`src/rtl/i2c_regbank_arb.sv`:
```
// Owns the single-port register RAM: serializes buffered I2C writes, I2C read
// prefetches and host req/ack accesses, and keeps the prefetched byte coherent.
module i2c_regbank_arb #(
    parameter int ADDR_W        = 8,
    parameter int HOST_MAX_WAIT = 8
) (
    input  logic              clk,
    input  logic              rst,
    input  logic              i2c_rw,
    input  logic [7:0]        i2c_addr,
    input  logic              i2c_wen,
    input  logic [7:0]        i2c_wdata,
    input  logic              i2c_rdata_used,
    output logic [7:0]        i2c_rdata,
    input  logic              host_req,
    input  logic              host_we,
    input  logic [ADDR_W-1:0] host_addr,
    input  logic [7:0]        host_wdata,
    output logic              host_ack,
    output logic [7:0]        host_rdata,
    output logic              mem_en,
    output logic              mem_we,
    output logic [ADDR_W-1:0] mem_addr,
    output logic [7:0]        mem_wdata,
    input  logic [7:0]        mem_rdata,
    output logic              err_ovf
);
    localparam int WAIT_W = $clog2(HOST_MAX_WAIT + 1) + 1;
    localparam logic [WAIT_W-1:0] WAIT_MAX = WAIT_W'(HOST_MAX_WAIT);

    typedef enum logic [1:0] {IDLE, ISSUE, DONE} state_t;
    typedef enum logic [1:0] {OP_WR, OP_FETCH, OP_HOST} op_t;

    state_t            state, state_nxt;
    op_t               op, op_sel;
    logic              grant;
    logic              host_live;
    logic              host_lose;
    logic              op_we;
    logic [ADDR_W-1:0] op_addr;
    logic [7:0]        op_wdata;

    logic              pend_wr;
    logic [ADDR_W-1:0] wbuf_addr;
    logic [7:0]        wbuf_data;
    logic              wr_clear;

    logic              pend_fetch;
    logic              fvalid;
    logic [ADDR_W-1:0] fetched_addr;
    logic              fetch_busy;
    logic [ADDR_W-1:0] cover_addr;
    logic              cover_ok;
    logic              wr_hit;
    logic              fetch_set;
    logic [ADDR_W-1:0] i2c_addr_t;

    logic [WAIT_W-1:0] wait_cnt;
    logic              unused_inputs;

    assign i2c_addr_t    = i2c_addr[ADDR_W-1:0];
    assign unused_inputs = &{1'b0, i2c_rw, i2c_addr};

    // The ack cycle is already IDLE; masking req there stops a held req from being served twice.
    assign host_live = host_req && !host_ack;

    always_comb begin
        state_nxt = state;
        grant     = 1'b0;
        op_sel    = OP_WR;
        case (state)
            IDLE: begin
                if (host_live && (wait_cnt >= WAIT_MAX)) begin
                    grant  = 1'b1;
                    op_sel = OP_HOST;
                end else if (pend_wr) begin
                    grant  = 1'b1;
                    op_sel = OP_WR;
                end else if (pend_fetch) begin
                    grant  = 1'b1;
                    op_sel = OP_FETCH;
                end else if (host_live) begin
                    grant  = 1'b1;
                    op_sel = OP_HOST;
                end
                if (grant) begin
                    state_nxt = ISSUE;
                end
            end
            ISSUE:   state_nxt = DONE;
            DONE:    state_nxt = IDLE;
            default: state_nxt = IDLE;
        endcase
    end

    assign host_lose = host_live && grant && (op_sel != OP_HOST);
    assign wr_clear  = (state == ISSUE) && (op == OP_WR);

    // While a fetch is in flight its address is what the read byte will cover, so
    // compare against it instead of the stale fetched_addr to avoid a redundant refetch.
    assign fetch_busy = (state != IDLE) && (op == OP_FETCH);
    assign cover_addr = fetch_busy ? op_addr : fetched_addr;
    assign cover_ok   = fetch_busy || fvalid;
    assign wr_hit     = (state == ISSUE) && op_we && (op_addr == cover_addr);
    assign fetch_set  = i2c_rdata_used || !cover_ok || (i2c_addr_t != cover_addr) || wr_hit;

    assign mem_en    = (state == ISSUE);
    assign mem_we    = mem_en && op_we;
    assign mem_addr  = mem_en ? op_addr  : '0;
    assign mem_wdata = mem_en ? op_wdata : '0;

    always_ff @(posedge clk or posedge rst) begin
        if (rst) begin
            state        <= IDLE;
            op           <= OP_WR;
            op_we        <= 1'b0;
            pend_wr      <= 1'b0;
            err_ovf      <= 1'b0;
            pend_fetch   <= 1'b1;
            fvalid       <= 1'b0;
            fetched_addr <= '0;
            wait_cnt     <= '0;
            host_ack     <= 1'b0;
            host_rdata   <= '0;
            i2c_rdata    <= '0;
        end else begin
            state <= state_nxt;
            if ((state == IDLE) && grant) begin
                op    <= op_sel;
                op_we <= (op_sel == OP_WR) || ((op_sel == OP_HOST) && host_we);
            end

            // An entry already copied into the op registers this cycle is not an overflow victim.
            if (i2c_wen) begin
                pend_wr <= 1'b1;
                if (pend_wr && !wr_clear) begin
                    err_ovf <= 1'b1;
                end
            end else if (wr_clear) begin
                pend_wr <= 1'b0;
            end

            if (fetch_set) begin
                pend_fetch <= 1'b1;
            end else if ((state == ISSUE) && (op == OP_FETCH)) begin
                pend_fetch <= 1'b0;
            end

            if ((state == IDLE) && grant && (op_sel == OP_HOST)) begin
                wait_cnt <= '0;
            end else if (host_lose && (wait_cnt < WAIT_MAX)) begin
                wait_cnt <= wait_cnt + 1'b1;
            end

            host_ack <= (state == DONE) && (op == OP_HOST);
            if (state == DONE) begin
                if (op == OP_FETCH) begin
                    i2c_rdata    <= mem_rdata;
                    fetched_addr <= op_addr;
                    fvalid       <= 1'b1;
                end
                if ((op == OP_HOST) && !op_we) begin
                    host_rdata <= mem_rdata;
                end
            end
        end
    end

    always_ff @(posedge clk) begin
        if (i2c_wen) begin
            wbuf_addr <= i2c_addr_t;
            wbuf_data <= i2c_wdata;
        end
        if ((state == IDLE) && grant) begin
            case (op_sel)
                OP_WR: begin
                    op_addr  <= wbuf_addr;
                    op_wdata <= wbuf_data;
                end
                OP_FETCH: begin
                    op_addr  <= i2c_addr_t;
                    op_wdata <= wbuf_data;
                end
                default: begin
                    op_addr  <= host_addr;
                    op_wdata <= host_wdata;
                end
            endcase
        end
    end
endmodule

```
`config.mk`:
```
export PLATFORM = ihp-sg13g2
export DESIGN_NAME = i2c_regbank_arb
export DESIGN_NICKNAME = d
export VERILOG_FILES = /design/src/rtl/i2c_regbank_arb.sv
export SDC_FILE = /design/constraint.sdc
export NUM_CORES = 1
export LEC_CHECK = 0
export BUFFER_PORTS_ARGS = -buffer_cell sg13g2_buf_2
export CAP_MARGIN = 20
export CORE_UTILIZATION = 50
export CTS_BUF_LIST = sg13g2_buf_16
export DETAILED_ROUTE_END_ITERATION = 6
export PLACE_DENSITY = 0.79
export SLEW_MARGIN = 40
export SYNTH_ARGS = -nofsm -noshare
export SYNTH_HDL_FRONTEND = slang
export SYNTH_SLANG_ARGS = --single-unit
```
`constraint.sdc`:
```
create_clock -name clk -period 3.99 [get_ports clk]
set_clock_uncertainty 0.15 [all_clocks]
set_input_delay 0.399 -clock clk [delete_from_list [all_inputs] [get_ports clk]]
set_output_delay 0.399 -clock clk [all_outputs]
set_load 0.05 [all_outputs]
```
# Word level (Yosys, flattened, before mapping)
# Cells that the tools add are included.
# op_classes
n_addsub	1
n_mul	0
n_div	0
n_lt_le_gt_ge	2
eq_ne	10
shifts	0
muxes	24
bitwise	0
reduce_logical	36
# op_table
operator	n
two-way mux 8 bit	4
logical AND 1 bit	16
one-hot mux 8 bit (2 select lines)	1
two-way mux 2 bit	6
two-way mux 1 bit	10
two-way mux 5 bit	2
equality test 8 bit	1
inequality test 8 bit	1
nonzero test 2 bit	4
equality test 2 x 1 -> 1 bit (second input constant)	3
equality test 2 bit (second input constant)	3
logical NOT 2 bit	3
AND reduction 2 bit	3
adder 5 x 1 -> 5 bit (second input constant)	1
greater-or-equal comparator 5 x 4 -> 1 bit (second input constant)	1
logical OR 1 bit	5
< comparator 5 x 4 -> 1 bit (second input constant)	1
logical NOT 1 bit	4
inequality test 2 bit (second input constant)	2
one-hot mux 2 bit (2 select lines)	1
OR reduction 2 bit	1
# totals
ff_bits	71
latch_bits	0
mem_bits_rw	0
rom_bits	0
in_bits	47
out_inout_bits	36
memories	0

# Logic depth before layout (Yosys ltp)
# depth
ltp_word	13
mapped_depth	7

# Worst setup path before layout
# No wires, ideal clock.
# synth_timing
path_type	register -> output
startpoint	reg state[0]
endpoint	out mem_addr[5]
arrival_time_ps	1031
t_required_ps	3441
path_slack_ps	2410
stages_incl_launch_ff	5
path_buffers	2
cell_sequence	dfrbpq_1 > nor2b_1 > buf_1 > buf_1 > and2_1
# synth_via
elab_chain_len	2
# synth_rtl
item	line_no	rtl
start, declared	34	state_t state, state_nxt;
start signal, assigned	127	state <= state_nxt;
equality test 2 x 1 -> 1 bit	107	assign mem_en = (state == ISSUE);
named net mem_en	21	output logic mem_en,
two-way mux 8 bit	109	assign mem_addr = mem_en ? op_addr : '0;
end, declared	23	output logic [ADDR_W-1:0] mem_addr,
# The timed path passes the listed nets, and every way through them passes these cells.

# Worst setup path after layout
# layout_timing
startpoint	reg state[0]
endpoint	out mem_wdata[4]
# layout_via
elab_chain_len	2
# layout_rtl
item	line_no	rtl
equality test 2 x 1 -> 1 bit	107	
two-way mux 8 bit	110	assign mem_wdata = mem_en ? op_wdata : '0;
end, declared	24	output logic [7:0] mem_wdata,
# No other way between the ends.

==> out/summary.txt <==
CP startpoint kind = flop
Post-synthesis compound-gate area fraction = 8.82%
Post_cts resized = 0
Synth cell types = 37
Critical path, cell by cell = nor2b_1 > buf_1 > buf_1 > and2_1 > buf_2
Crit path launch = state[0]$_DFFE_PP0P_
Fmax = 498 MHz
Lkg Pwr = 323 nW
Flops & latches, synth = 71
Worst-Margin Slew = 0.508 ns
Switching share of power = 24.9%
Stages on the worst setup path = 5
Initial antenna violation count = 0
CTS buffer count = 17
DR pass1 iterations = 4
Initial Utilization = 51.3%
Clock sinks = 71
Metal3 wire len = 5410 um
GP Congestion = 0.533
Family with the most delay on the worst path = buffers and inverters
Yosys warns = 1
Final Cycle Share = 50.4%
XOR/XNOR Fraction of Synth Area = 1.85%
Area leader, netlist = dfrbpq_1
Highest metal used = Metal4
Metal2 wire length = 6170 um
Yosys top cell area share = 55.3%
CTS tree = done
Final TNS setup = 0 ns
Reg2reg end = pend_fetch$_DFFE_PP1P_
Residual DRC = 0
Vias = 2640
CP max-delay cell = nor2b_1
Rel. slew slack = 79.7%
Clk slew on worst S/H paths = 0.02 ns
Most frequent CP cell = buf_1
GRT overflow = 0
Setup crit end = mem_wdata[4]
Dpl hpwl = 9110 um
Simple-Gate Fraction of Synth Area = 14.8%
Vias in the first global route = 2818
Largest net degree at the start of global routing = 17
Max VDD drop = 5160 uV
Post-layout minimum cycle time = 2.01 ns
Worst path buffer plus inverter count = 3
Final count of pins violating max slew = 0
FP Rows = 29
Most common cell after layout, fill and taps aside = buf_2
Number of antenna repair diodes = 0
Well-Tap Cells = 0
H-tree levels = 4
Post-CTS Hold Buffers = 0
Max FO, Critical Path = 8
MaxCap Viol Count = 0
IO Port Bufs = 81
Horiz. Die Dim = 147 um
Layout cell share with drive strength beyond 1 = 23.6%
Clock Path Buffers = 2
Final Hold Fails = 0
Post-DRT Antenna Nets = 0
Largest family of logic cells by synthesized area = multiplexers
Die ar. = 21700 sq um
Latest clock arrival within the worst-skew pair = 0.22 ns
Syn Area/Cell = 20.3 sq um
I/O Pins = 83
Sequential power share = 47.7%
# fillers = 589
Metal4 WL = 399 um
RSZ-0062 raised after global routing = no
Synth Instances = 310
Initial drt markers = 218
Post-synthesis mux area share = 15.6%
Tightest Hold Check Type = flop to flop
Slowest stage delay, CP = 0.28 ns
CP Class = flop to output pin
Outcome = finished with violations
Pwr Density = 342 nW/um^2
Post-CTS setup repair buffer count = 0
Sequential-to-total area share from yosys stat = 55.3%
Sw Pwr = 0.686 mW
Failing checks = max-fanout violations
Commonest cells after routing, fill and taps aside = buf_2, dfrbpq_1, mux2_1
Crit path arrival time = 1.46 ns
Clock root buffer = buf_16
Final net count = 493
RR Startpoint = state[0]$_DFFE_PP0P_
Final setup violation count = 0
R2r worst-path depth = 6
Synth area leaders = dfrbpq_1, mux2_1, and2_1, o21ai_1, a221oi_1
Internal Pwr Total = 2.07 mW
Area Growth Syn to Fin = 28.1%
Placeable Area = 12300 sq um
Total GRT Usage = 7.78%
Worst reg-to-reg setup slack = 2.42 ns
Die Height = 147 um
Clock network power share = 31.3%
WL/cell = 26.5 um
Critical path required time = 3.44 ns
Core Util, Final = 65.7%
Max-fanout violation count = 1
Total Wirelength = 12000 um
Worst Setup End Kind = output pin
Post-Syn Area = 6290 sq um
Global-route wire length before repair = 18700 um
Comb pwr share = 20.9%
Vias per cell = 5.83
[final cells by class]
| class | instances | area [sq um] | share of cell area [%] |
|---|---|---|---|
| multi-input combinational | 211 | 2580 | 32.1 |
| timing repair buffer | 100 | 873 | 10.8 |
| clock inverter | 9 | 49.0 | 0.608 |
| inverter | 13 | 72.6 | 0.900 |
| sequential | 71 | 3480 | 43.2 |
| tie | 32 | 232 | 2.88 |
| clock buffer | 17 | 771 | 9.57 |
[per-stage QoR]
stage / cells / worst slack, ns / power (mW) / instance area [sq um] / hold slack (ns)
4_1_cts: 453 / 1.99 / 2.77 / 8060 / 0.139
5_1_grt: 453 / 1.83 / 2.86 / 8060 / 0.154
6_report: 453 / 1.98 / 2.75 / 8060 / 0.134
2_1_floorplan: 341 / 2.41 / 1.72 / 6520 / 0.112
3_3_place_gp: 427 / 2.28 / 1.88 / 7240 / 0.128
3_5_place_dp: 427 / 2.22 / 1.90 / 7240 / 0.132
[cells by family (layout without fill, tap and decap cells)]
kind of cell	count (synthesis)	after routing
simple gates	99	99
flops	71	71
mux	54	54
compound gates	50	50
buf+inv	27	139
xor+xnor	8	8
other cells	1	32
[layer usage]
layer	up-vias	global-route usage [%]
Metal1	1391	-
Metal2	1184	19.6
Metal3	65	12.4
Metal4	0	0
Metal5	-	0
[worst reg2reg max path, stage delays in order (launching register included)]
cell and delay [ns]:
dfrbpq_1 0.23, nor2b_1 0.28, buf_1 0.23, a21o_1 0.15
nand3b_1 0.09, a221oi_1 0.13, and4_1 0.18
[power by group through the flow]
stage          sequential [mW]  clock [mW]  combinational (mW)
6_report                  1.31       0.863               0.576
5_1_grt                   1.34       0.905               0.619
4_1_cts                   1.32       0.872               0.582
3_5_place_dp              1.32           0               0.577
3_3_place_gp              1.31           0               0.565
2_1_floorplan             1.40           0               0.321
[cell usage after synthesis]
library cell  count
dfrbpq_1         71
mux2_1           54
and2_1           25
o21ai_1          22
nand2_1          17
a221oi_1         13
nor2b_1          13
inv_1            12
buf_1             7
nand3_1           7
xor2_1            7
a21o_1            6
a21oi_1           6
nand3b_1          5
nor2_1            5
nor3_1            5
buf_2             4
nand2b_1          4
or2_1             3
a22oi_1           2
and2_2            2
and4_1            2
buf_8             2
nand4_1           2
nor4_1            2
a21oi_2           1
and3_1            1
buf_4             1
inv_2             1
nand2_2           1
nand2b_2          1
nor2_2            1
nor2b_2           1
nor4_2            1
or4_1             1
tiehi             1
xnor2_1           1
[registers in the layout, indices dropped and copies added (netlist names)]
register and count:
host_ack 1, host_rdata 8, state 2, pend_wr 1, wbuf_addr 8, err_ovf 1
op_we 1, fetched_addr 8, op_wdata 8, op_addr 8, fvalid 1, pend_fetch 1
wbuf_data 8, i2c_rdata 8, op 2, wait_cnt 5
[how the worst min path moves through the flow]
stage / to / cells after the start / from
floorplan: fvalid$_DFFE_PP0P_ / 1 / fvalid$_DFFE_PP0P_
global placement: fvalid$_DFFE_PP0P_ / 1 / fvalid$_DFFE_PP0P_
detailed placement: wait_cnt[4]$_DFFE_PP0P_ / 1 / wait_cnt[4]$_DFFE_PP0P_
CTS: wait_cnt[4]$_DFFE_PP0P_ / 1 / wait_cnt[4]$_DFFE_PP0P_
global route: err_ovf$_DFFE_PP0P_ / 2 / err_ovf$_DFFE_PP0P_
finish: wait_cnt[4]$_DFFE_PP0P_ / 1 / wait_cnt[4]$_DFFE_PP0P_
Note: power is estimated with default switching activity, not from simulation.
